[src/rtl/trap_ctrl_pkg.sv]
// trap_ctrl_pkg: cause codes, FSM encodings and helpers shared by the trap
// controller and the csr block. Rev 1.0
`default_nettype none

package trap_ctrl_pkg;

  localparam logic [4:0] CAUSE_ILLEGAL = 5'h02;
  localparam logic [4:0] CAUSE_BREAK   = 5'h03;
  localparam logic [4:0] CAUSE_ECALL_M = 5'h0B;
  localparam logic [4:0] CAUSE_MTIMER  = 5'h17;
  localparam logic [4:0] MRET          = 5'h0F;

  typedef enum logic [1:0] {
    ST_IDLE     = 2'd0,
    ST_TRAP     = 2'd1,
    ST_REDIRECT = 2'd2
  } state_t;

  typedef enum logic [1:0] {
    EPC_KEEP = 2'd0,
    EPC_PC   = 2'd1,
    EPC_NPC  = 2'd2
  } epc_sel_t;

  // Bit 4 of the cause is the interrupt flag.
  function automatic logic is_intr(input logic [4:0] cause);
    return cause[4];
  endfunction

endpackage

`default_nettype wire

[src/rtl/trap_ctrl_if.sv]
// trap_ctrl_if: commit, csr and fetch-redirect signals of the trap controller.
// Optional counters under TRAP_CNT_EN. Rev 1.0
`default_nettype none

interface trap_ctrl_if #(parameter int XLEN = 64);
  logic            commit_valid;
  logic [XLEN-1:0] commit_pc;
  logic [XLEN-1:0] commit_npc;
  logic            commit_illegal;
  logic            commit_ebreak;
  logic            commit_ecall;
  logic            commit_mret;
  logic            timer_irq;
  logic            mstatus_mie;
  logic            mie_mtie;
  logic [XLEN-1:0] exception_target_pc;
  logic [XLEN-1:0] csr_mepc;
  logic            redirect_ready;
  logic            exception_flag;
  logic [4:0]      exception_cause;
  logic [XLEN-1:0] epc;
  logic            commit_kill;
  logic            pipe_stall;
  logic            pipe_flush;
  logic            redirect_valid;
  logic [XLEN-1:0] redirect_pc;
  logic            diff_intr;
`ifdef TRAP_CNT_EN
  logic [63:0]     trap_cnt;
  logic [63:0]     intr_cnt;
`endif

  modport master (
    input  commit_valid, commit_pc, commit_npc, commit_illegal, commit_ebreak,
           commit_ecall, commit_mret, timer_irq, mstatus_mie, mie_mtie,
           exception_target_pc, csr_mepc, redirect_ready,
    output exception_flag, exception_cause, epc, commit_kill, pipe_stall,
           pipe_flush, redirect_valid, redirect_pc, diff_intr
`ifdef TRAP_CNT_EN
    , output trap_cnt, intr_cnt
`endif
  );

  modport slave (
    output commit_valid, commit_pc, commit_npc, commit_illegal, commit_ebreak,
           commit_ecall, commit_mret, timer_irq, mstatus_mie, mie_mtie,
           exception_target_pc, csr_mepc, redirect_ready,
    input  exception_flag, exception_cause, epc, commit_kill, pipe_stall,
           pipe_flush, redirect_valid, redirect_pc, diff_intr
`ifdef TRAP_CNT_EN
    , input trap_cnt, intr_cnt
`endif
  );

endinterface

`default_nettype wire

[src/rtl/trap_prio.sv]
// trap_prio: combinational priority encoder for commit-stage trap sources.
// Rev 1.0
`default_nettype none

module trap_prio
  import trap_ctrl_pkg::*;
(
  input  wire logic     i_valid,
  input  wire logic     i_illegal,
  input  wire logic     i_ebreak,
  input  wire logic     i_ecall,
  input  wire logic     i_mret,
  input  wire logic     i_irq,
  output      logic     o_hit,
  output      logic [4:0] o_cause,
  output      epc_sel_t o_epc_sel,
  output      logic     o_kill
);

  // Synchronous exceptions win over mret, which wins over the interrupt.
  always_comb begin
    o_hit     = 1'b0;
    o_cause   = 5'h00;
    o_epc_sel = EPC_KEEP;
    o_kill    = 1'b0;
    if (i_valid) begin
      if (i_illegal) begin
        o_hit = 1'b1; o_cause = CAUSE_ILLEGAL; o_epc_sel = EPC_PC; o_kill = 1'b1;
      end else if (i_ebreak) begin
        o_hit = 1'b1; o_cause = CAUSE_BREAK; o_epc_sel = EPC_PC; o_kill = 1'b1;
      end else if (i_ecall) begin
        o_hit = 1'b1; o_cause = CAUSE_ECALL_M; o_epc_sel = EPC_PC; o_kill = 1'b1;
      end else if (i_mret) begin
        o_hit = 1'b1; o_cause = MRET;
      end else if (i_irq) begin
        o_hit = 1'b1; o_cause = CAUSE_MTIMER; o_epc_sel = EPC_NPC;
      end
    end
  end

endmodule

`default_nettype wire

[src/rtl/trap_ctrl.sv]
// trap_ctrl: sequences one trap at a time into csr, stalls/flushes, redirects
// fetch. Optional trap/interrupt counters under macro TRAP_CNT_EN. Rev 1.0
`default_nettype none

module trap_ctrl
  import trap_ctrl_pkg::*;
#(
  parameter int XLEN = 64
) (
  input wire logic   clk,
  input wire logic   rst,
  trap_ctrl_if.master bus
);

  state_t          r_state;
  state_t          w_next;
  logic [4:0]      r_cause;
  logic [XLEN-1:0] r_epc;
  logic            w_idle;
  logic            w_hit;
  logic [4:0]      w_cause;
  epc_sel_t        w_epc_sel;
  logic            w_kill;
  logic            w_irq;

  assign w_idle = (r_state == ST_IDLE);
  assign w_irq  = bus.timer_irq & bus.mstatus_mie & bus.mie_mtie;

  trap_prio u_prio (
    .i_valid   (bus.commit_valid & w_idle),
    .i_illegal (bus.commit_illegal),
    .i_ebreak  (bus.commit_ebreak),
    .i_ecall   (bus.commit_ecall),
    .i_mret    (bus.commit_mret),
    .i_irq     (w_irq),
    .o_hit     (w_hit),
    .o_cause   (w_cause),
    .o_epc_sel (w_epc_sel),
    .o_kill    (w_kill)
  );

  always_ff @(posedge clk) begin
    if (!rst) begin
      r_state <= ST_IDLE;
      r_cause <= 5'h00;
      r_epc   <= '0;
    end else begin
      r_state <= w_next;
      if (w_hit) begin
        r_cause <= w_cause;
        if (w_epc_sel == EPC_PC)
          r_epc <= bus.commit_pc;
        else if (w_epc_sel == EPC_NPC)
          r_epc <= bus.commit_npc;
      end
    end
  end

  always_comb begin
    w_next = r_state;
    case (r_state)
      ST_IDLE:     if (w_hit) w_next = ST_TRAP;
      ST_TRAP:     w_next = ST_REDIRECT;
      ST_REDIRECT: if (bus.redirect_ready) w_next = ST_IDLE;
      default:     w_next = ST_IDLE;
    endcase
  end

  assign bus.commit_kill     = w_kill;
  assign bus.exception_flag  = (r_state == ST_TRAP);
  assign bus.pipe_flush      = (r_state == ST_TRAP);
  assign bus.pipe_stall      = (r_state == ST_TRAP) || (r_state == ST_REDIRECT);
  assign bus.diff_intr       = (r_state == ST_TRAP) && is_intr(r_cause);
  assign bus.exception_cause = r_cause;
  assign bus.epc             = r_epc;
  assign bus.redirect_valid  = (r_state == ST_REDIRECT);
  // csr is frozen during REDIRECT, so passing its values straight through is safe.
  assign bus.redirect_pc     = (r_state != ST_REDIRECT) ? '0 :
                               (r_cause == MRET) ? bus.csr_mepc : bus.exception_target_pc;

`ifdef TRAP_CNT_EN
  logic [63:0] r_trap_cnt;
  logic [63:0] r_intr_cnt;

  always_ff @(posedge clk) begin
    if (!rst) begin
      r_trap_cnt <= 64'd0;
      r_intr_cnt <= 64'd0;
    end else if ((r_state == ST_TRAP) && (r_cause != MRET)) begin
      r_trap_cnt <= r_trap_cnt + 64'd1;
      if (is_intr(r_cause))
        r_intr_cnt <= r_intr_cnt + 64'd1;
    end
  end

  assign bus.trap_cnt = r_trap_cnt;
  assign bus.intr_cnt = r_intr_cnt;
`endif

endmodule

`default_nettype wire

[src/flat_wrapper.sv]
// flat-port wrapper written by rule: the top's interface ports become plain ports
module trap_ctrl_flat import trap_ctrl_pkg::*;
#(
  parameter int XLEN = 64
)
  (clk, rst, bus_commit_valid, bus_commit_pc, bus_commit_npc, bus_commit_illegal, bus_commit_ebreak, bus_commit_ecall, bus_commit_mret, bus_timer_irq, bus_mstatus_mie, bus_mie_mtie, bus_exception_target_pc, bus_csr_mepc, bus_redirect_ready, bus_exception_flag, bus_exception_cause, bus_epc, bus_commit_kill, bus_pipe_stall, bus_pipe_flush, bus_redirect_valid, bus_redirect_pc, bus_diff_intr);
  trap_ctrl_if #(.XLEN(XLEN)) bus_i ();
  input wire logic clk;
  input wire logic rst;
  input wire logic [$bits(bus_i.commit_valid)-1:0] bus_commit_valid;
  input wire logic [$bits(bus_i.commit_pc)-1:0] bus_commit_pc;
  input wire logic [$bits(bus_i.commit_npc)-1:0] bus_commit_npc;
  input wire logic [$bits(bus_i.commit_illegal)-1:0] bus_commit_illegal;
  input wire logic [$bits(bus_i.commit_ebreak)-1:0] bus_commit_ebreak;
  input wire logic [$bits(bus_i.commit_ecall)-1:0] bus_commit_ecall;
  input wire logic [$bits(bus_i.commit_mret)-1:0] bus_commit_mret;
  input wire logic [$bits(bus_i.timer_irq)-1:0] bus_timer_irq;
  input wire logic [$bits(bus_i.mstatus_mie)-1:0] bus_mstatus_mie;
  input wire logic [$bits(bus_i.mie_mtie)-1:0] bus_mie_mtie;
  input wire logic [$bits(bus_i.exception_target_pc)-1:0] bus_exception_target_pc;
  input wire logic [$bits(bus_i.csr_mepc)-1:0] bus_csr_mepc;
  input wire logic [$bits(bus_i.redirect_ready)-1:0] bus_redirect_ready;
  output wire logic [$bits(bus_i.exception_flag)-1:0] bus_exception_flag;
  output wire logic [$bits(bus_i.exception_cause)-1:0] bus_exception_cause;
  output wire logic [$bits(bus_i.epc)-1:0] bus_epc;
  output wire logic [$bits(bus_i.commit_kill)-1:0] bus_commit_kill;
  output wire logic [$bits(bus_i.pipe_stall)-1:0] bus_pipe_stall;
  output wire logic [$bits(bus_i.pipe_flush)-1:0] bus_pipe_flush;
  output wire logic [$bits(bus_i.redirect_valid)-1:0] bus_redirect_valid;
  output wire logic [$bits(bus_i.redirect_pc)-1:0] bus_redirect_pc;
  output wire logic [$bits(bus_i.diff_intr)-1:0] bus_diff_intr;
  assign bus_i.commit_valid = bus_commit_valid;
  assign bus_i.commit_pc = bus_commit_pc;
  assign bus_i.commit_npc = bus_commit_npc;
  assign bus_i.commit_illegal = bus_commit_illegal;
  assign bus_i.commit_ebreak = bus_commit_ebreak;
  assign bus_i.commit_ecall = bus_commit_ecall;
  assign bus_i.commit_mret = bus_commit_mret;
  assign bus_i.timer_irq = bus_timer_irq;
  assign bus_i.mstatus_mie = bus_mstatus_mie;
  assign bus_i.mie_mtie = bus_mie_mtie;
  assign bus_i.exception_target_pc = bus_exception_target_pc;
  assign bus_i.csr_mepc = bus_csr_mepc;
  assign bus_i.redirect_ready = bus_redirect_ready;
  assign bus_exception_flag = bus_i.exception_flag;
  assign bus_exception_cause = bus_i.exception_cause;
  assign bus_epc = bus_i.epc;
  assign bus_commit_kill = bus_i.commit_kill;
  assign bus_pipe_stall = bus_i.pipe_stall;
  assign bus_pipe_flush = bus_i.pipe_flush;
  assign bus_redirect_valid = bus_i.redirect_valid;
  assign bus_redirect_pc = bus_i.redirect_pc;
  assign bus_diff_intr = bus_i.diff_intr;
  trap_ctrl #(.XLEN(XLEN)) u_core (.clk(clk), .rst(rst), .bus(bus_i));
endmodule
[config.mk]
export PLATFORM = asap7
export DESIGN_NAME = trap_ctrl_flat
export DESIGN_NICKNAME = d
export VERILOG_FILES = /design/src/rtl/trap_ctrl_pkg.sv /design/src/rtl/trap_ctrl_if.sv /design/src/rtl/trap_prio.sv /design/src/rtl/trap_ctrl.sv /design/src/flat_wrapper.sv
export SDC_FILE = /design/constraint.sdc
export NUM_CORES = 1
export LEC_CHECK = 0
export ABC_AREA = 1
export BUFFER_PORTS_ARGS = -buffer_cell BUFx4_ASAP7_75t_R
export CORE_ASPECT_RATIO = 1.4
export CORE_MARGIN = 1
export CORE_UTILIZATION = 48
export CORNER = TC
export DETAILED_ROUTE_END_ITERATION = 6
export GPL_TIMING_DRIVEN = 0
export PLACE_DENSITY = 0.91
export SYNTH_ARGS = -nofsm -noshare
export SYNTH_HDL_FRONTEND = slang
export SYNTH_SLANG_ARGS = --single-unit
[constraint.sdc]
# times in ps, capacitances in fF
create_clock -name clk -period 305 [get_ports clk]
set_input_delay 30.5 -clock clk [delete_from_list [all_inputs] [get_ports clk]]
set_output_delay 30.5 -clock clk [all_outputs]
set_load 0.5 [all_outputs]
# ---- Word-level counts from Yosys, hierarchy flattened
# Cells that the tools add are included.
dict set report totals {
  register_bits 71
  in_bits 267
  out_inout_bits 139
}
dict set report op_classes {
  eq_ne 8
  muxes 29
  bitwise 3
  n_reduce_logical 6
}
# op count
set op_table {}
lappend op_table {{$mux 64} 4}
lappend op_table {{$mux 5} 6}
lappend op_table {{$mux 2} 8}
lappend op_table {{$mux 1} 10}
lappend op_table {{$ne 2x2->1 const B} 3}
lappend op_table {{$pmux 2 s3} 1}
lappend op_table {{$eq 5x4->1 const B} 1}
lappend op_table {{$eq 2x1->1 const B} 2}
lappend op_table {{$eq 2x2->1 const B} 2}
lappend op_table {{$reduce_and 2->1} 2}
lappend op_table {{$and 1x1->1} 3}
lappend op_table {{$logic_not 2->1} 1}
lappend op_table {{$reduce_bool 2->1} 1}
lappend op_table {{$logic_and 1x1->1} 1}
lappend op_table {{$logic_or 1x1->1} 1}

# ---- Longest topological paths before layout
dict set report logic_depth {
  word_depth 11
  depth_mapped 8
  depth_no_buf 6
}

# ---- Hierarchy
# From an unflattened synthesis, not the netlist that was laid out.
dict set report unflattened {
  cells_unflattened 850
  area_unflattened_um2 108.271
}
# mod instances cells_each area_per_inst_um2 seq_area_each_um2
set modules_own_cells {}
lappend modules_own_cells {trap_ctrl 1 829 105.807 20.704}
lappend modules_own_cells {trap_prio 1 21 2.464 0.000}

# ---- Least setup slack after synthesis
# No wires, ideal clock.
dict set report synth_path {
  path_type {flip-flop to flip-flop}
  from {register u_core.r_state[1]}
  to {register u_core.r_epc[0], in the netlist u_core.bus.epc[0]}
  t_arrival_ps 238.3
  path_slack_ps 46.2
  path_stages_with_launch 8
  synth_period_minus_slack_ps 258.8
  cell_sequence {DFFHQNx1 NAND3x2 BUFx3 BUFx2 OAI21x1 OAI21x1 NOR2x1 NOR2x2}
}
dict set report synth_via {
  elab_chain_len 6
  word_cells_on_any_way 9
  classes_between {eq/ne (2); mux (3); bitwise (1); reduce/logical (3)}
}
# element line
set synth_lines {}
lappend synth_lines {{from (decl)} trap_ctrl.sv:15} ;# state_t r_state;
lappend synth_lines {{from (signal assigned)} trap_ctrl.sv:48} ;# r_state <= w_next;
lappend synth_lines {{$logic_not 2->1 (*)} trap_ctrl.sv:26} ;# assign w_idle = (r_state == ST_IDLE);
lappend synth_lines {{$and 1x1->1 (*)} trap_ctrl.sv:30} ;# .i_valid (bus.commit_valid & w_idle),
lappend synth_lines {{$mux 2} trap_prio.sv:26} ;# if (i_valid) begin
lappend synth_lines {{$eq 2x2->1 / $eq 2x1->1 (equally long branches)} {trap_ctrl.sv:53, trap_ctrl.sv:51}}
lappend synth_lines {{$reduce_bool 2->1 (no line)} n/a}
lappend synth_lines {{$reduce_and 2->1 (no line)} n/a}
lappend synth_lines {{to (signal assigned)} trap_ctrl.sv:52} ;# r_epc <= bus.commit_pc;
lappend synth_lines {{to (signal assigned)} trap_ctrl.sv:54} ;# r_epc <= bus.commit_npc;
lappend synth_lines {{to (decl)} trap_ctrl.sv:18} ;# logic [XLEN-1:0] r_epc;
# Every way passes the cells marked *; elsewhere a longest branch is shown, timed or not.
# A chain may end at the register's enable or synchronous reset.

# ---- Final worst setup path
dict set report layout_path {
  from {register u_core.r_cause[1], in the netlist u_core.bus.exception_cause[1]}
  to {output port bus_redirect_pc[33]}
}
dict set report layout_via {
  elab_chain_len 3
}
# element line
set layout_lines {}
lappend layout_lines {{from (decl)} trap_ctrl.sv:17} ;# logic [4:0] r_cause;
lappend layout_lines {{from (signal assigned)} trap_ctrl.sv:50} ;# r_cause <= w_cause;
lappend layout_lines {{$eq 5x4->1} trap_ctrl.sv:79} ;# (r_cause == MRET) ? bus.csr_mepc : bus.exception_target_pc;
lappend layout_lines {{$mux 64} trap_ctrl.sv:79}
lappend layout_lines {{$mux 64} trap_ctrl.sv:78} ;# assign bus.redirect_pc = (r_state != ST_REDIRECT) ? '0 :
lappend layout_lines {{to (decl)} flat_wrapper.sv:30} ;# output wire logic [$bits(bus_i.redirect_pc)-1:0] bus_redirect_pc;
# Every way passes these cells.

==> impl_results.md <==
- Status: finished, violations left
- Failing checks: setup timing
- GRT Resource Usage Total: 0.1378
- Post-synthesis cell area: 95.06 sq um
- Mapped Nets: 1114
- Final Util: 0.7450
- CTS Sinks: 71
- Cts hold-fix bufs: 0
- Number of vias per cell: 6.436
- YS warnings: 1
- Die ar.: 259.1 sq um
- Cell Area, Placed: 139.9 sq um
- Filler instances: 981
- Synth Instances: 847
- CP max stage delay: 61 ps
- Core box area: 194.8 sq um
- Worst EP required: 275 ps
- Die W: 13.89 um
- Global-route wire length before repair: 4526 um
- Vias in the first global route: 8778
- Fin. max-slew vios: 0
- Max Buffers Root-to-Sink: 2
- Clock transition at the registers of the reported paths: 23 ps
- Port Buffers: 404
- Kind of critical path: register to output port
- Drt drc: 0
- Grt ovf: 0
- P&R area growth vs syn: 52.64%
- Hold crit path type: input pin to register
- Comb pwr share: 0.476
- Area occupied by multi-input gates: 59.84 sq um
- Net Sw Power: 328.7 uW
- Via count: 8991
- VDD IR max: 2.721 mV
- Clock latency on the worst-skew pair: 61 ps
- Global placer's final weighted congestion: 0.6735
- Slew margin rel.: 0.7726
- Initial cell density of the core: 0.4881
- Critical Path End Type: output port
- Hold Violations, Final: 0
- Final cell count without fillers: 1397
- Slew at the pin closest to its max-slew limit: 72.76 ps
- Lkg Pwr: 148.3 nW
- Crit share post-route: 1.049
- FP Rows: 61
- P_int: 620.9 uW
- Reg2reg setup slack: 21 ps
- Maxcap violations: 0
- Ports: 406
- Setup Viol. Count Final: 64
- # diodes: 0
- Total Power: 949.8 uW
- Worst setup SP type: register
- Die Ht: 18.65 um
- Worst path slowest cell: DFFHQNx1
- RSZ-0062 raised after global routing: true
- Reg area: 20.73 sq um
- Switching share of power: 0.3461
- Cell Pwr Density: 6546 nW/um^2
- M4 wire length: 447 um
- Setup ws final: -14.84 ps
- Worst-path maximum fanout: 10
- Drt first-iter violations: 220
- WL per Instance: 2.125 um
- Worst EP arrival: 289 ps
- H-tree Lvls: 3
- Dpl ws: 17.70 ps
- Routed length on M2: 840 um
- M3 WL: 1459 um
- CTS tree: done
- Fin nets: 1538
- Sequential power share: 0.334
- Syn avg cell area: 0.1122 sq um
- Final min period: 319.8 ps
- Part of the power in the clock network: 0.190
- CP Cell Sequence: INVx1 -> AND3x4 -> BUFx12f -> BUFx6f -> AO21x1 -> AND3x1 -> BUFx4
- Fraction of layout cells with a size suffix above 1: 0.4706
- Cell count after placement: 1373
- DRT antenna net count: 0
- Register area share after synthesis: 0.2178
- Fin area: 145.1 sq um
- Yosys reg bits: 71
- Yosys cell types: 23
- Pre-Repair DR Iteration Count: 4
- Routed Wire Length: 2969 um
- Clock Skew: 3.025 ps
- Largest net degree at the start of global routing: 13
- Clock Tree Root: BUFx4
- TritonCTS Buffers: 9
- Max Clk Rate: 3127 MHz
- Final HPWL DP: 2523 um
-- stage by stage --
step	hold WS (ps)	setup TNS [ps]
3_3_place_gp	56.64	0
2_1_floorplan	43.42	0
6_report	4.517	-574.3
5_1_grt	4.914	-1167
4_1_cts	2.890	-483.9
3_5_place_dp	57.52	0
-- path summary, 6_finish.rpt --
| kind | startpoint | endpoint | cells after the start |
|---|---|---|---|
| setup reg to reg | u_core.r_state[1] | u_core.bus.epc[39] | 8 |
| setup / recovery | u_core.bus.exception_cause[1] | bus_redirect_pc[33] | 7 |
| hold reg to reg | u_core.bus.epc[20] | u_core.bus.epc[20] | 3 |
| hold / removal | bus_commit_ebreak | u_core.bus.exception_cause[3] | 3 |
-- state kept, by name, indices dropped and copies added (netlist names) --
signal	cells
u_core.r_state	2
u_core.bus.exception_cause	5
u_core.bus.epc	64
-- critical path, delay by kind of cell (launching register included) --
kind | cells | cell delay (ps)
AOI/OAI and AO/OA | 1 | 19
buffers and inverters | 4 | 87
DFF | 1 | 61
and+or+nand+nor | 2 | 59
-- synthesized netlist by cell type (all sizes together) --
cell    instances  area (sq um)
OAI21         195         22.74
INV           144         6.313
NOR2          139         16.83
BUF            78         8.398
DFFHQN         71         20.70
AND3           66         5.774
OR3            65         5.686
AO21           64         5.599
NAND2          12         1.108
AOI21           6        0.6998
NAND3           3        0.6124
NOR3            1        0.2916
OA211           1        0.1166
OR2             1       0.08748
OR4             1        0.1021
-- placed cells by master (no fill, tap or decap), types with 37 or more instances in the layout --
cell type	count
NOR2x2	81
AND3x1	64
AO21x1	64
INVx1	140
OAI21x1	195
DFFHQNx1	69
BUFx4	384
NOR2x1	58
OR3x1	65
BUFx4f	37
-- layer usage --
layer	GRT usage	up-vias
M7	0	-
M4	0.07677	211
M2	0.2439	4471
M1	-	3571
M3	0.2955	734
M6	0	0
M5	0.05747	4
-- cells by family after synthesis --
family / share of synthesized area
buffers and inverters: 0.1548
and+or+nand+nor: 0.3207
AOI/OAI and AO/OA: 0.3067
DFF: 0.2178
-- power groups by stage --
stage / logic, mW / registers [mW] / clock network (mW)
4_1_cts: 0.454 / 0.317 / 0.184
6_report: 0.452 / 0.317 / 0.181
3_5_place_dp: 0.448 / 0.329 / 0
5_1_grt: 0.471 / 0.318 / 0.191
2_1_floorplan: 0.269 / 0.328 / 0
3_3_place_gp: 0.445 / 0.329 / 0
-- final cells by class --
class / count / share of cell area
Inverter: 144 / 0.04381
Buffer: 78 / 0.07154
Tap cell: 122 / 0.02452
Clock buffer: 11 / 0.008541
Clock inverter: 4 / 0.002412
Timing Repair Buffer: 412 / 0.2935
Multi-Input combinational cell: 554 / 0.4124
Sequential cell: 71 / 0.1429
Timing Repair inverter: 1 / 0.0004019
-- what timing repair did --
item | CTS | global route
setup endpoints to repair | 64 | 64
setup buffers | 4 | 1
gates resized for setup | 107 | 4
pin swaps | 21 | 4
gates cloned | 4 | 0
Note: power is estimated with default switching activity, not from simulation.
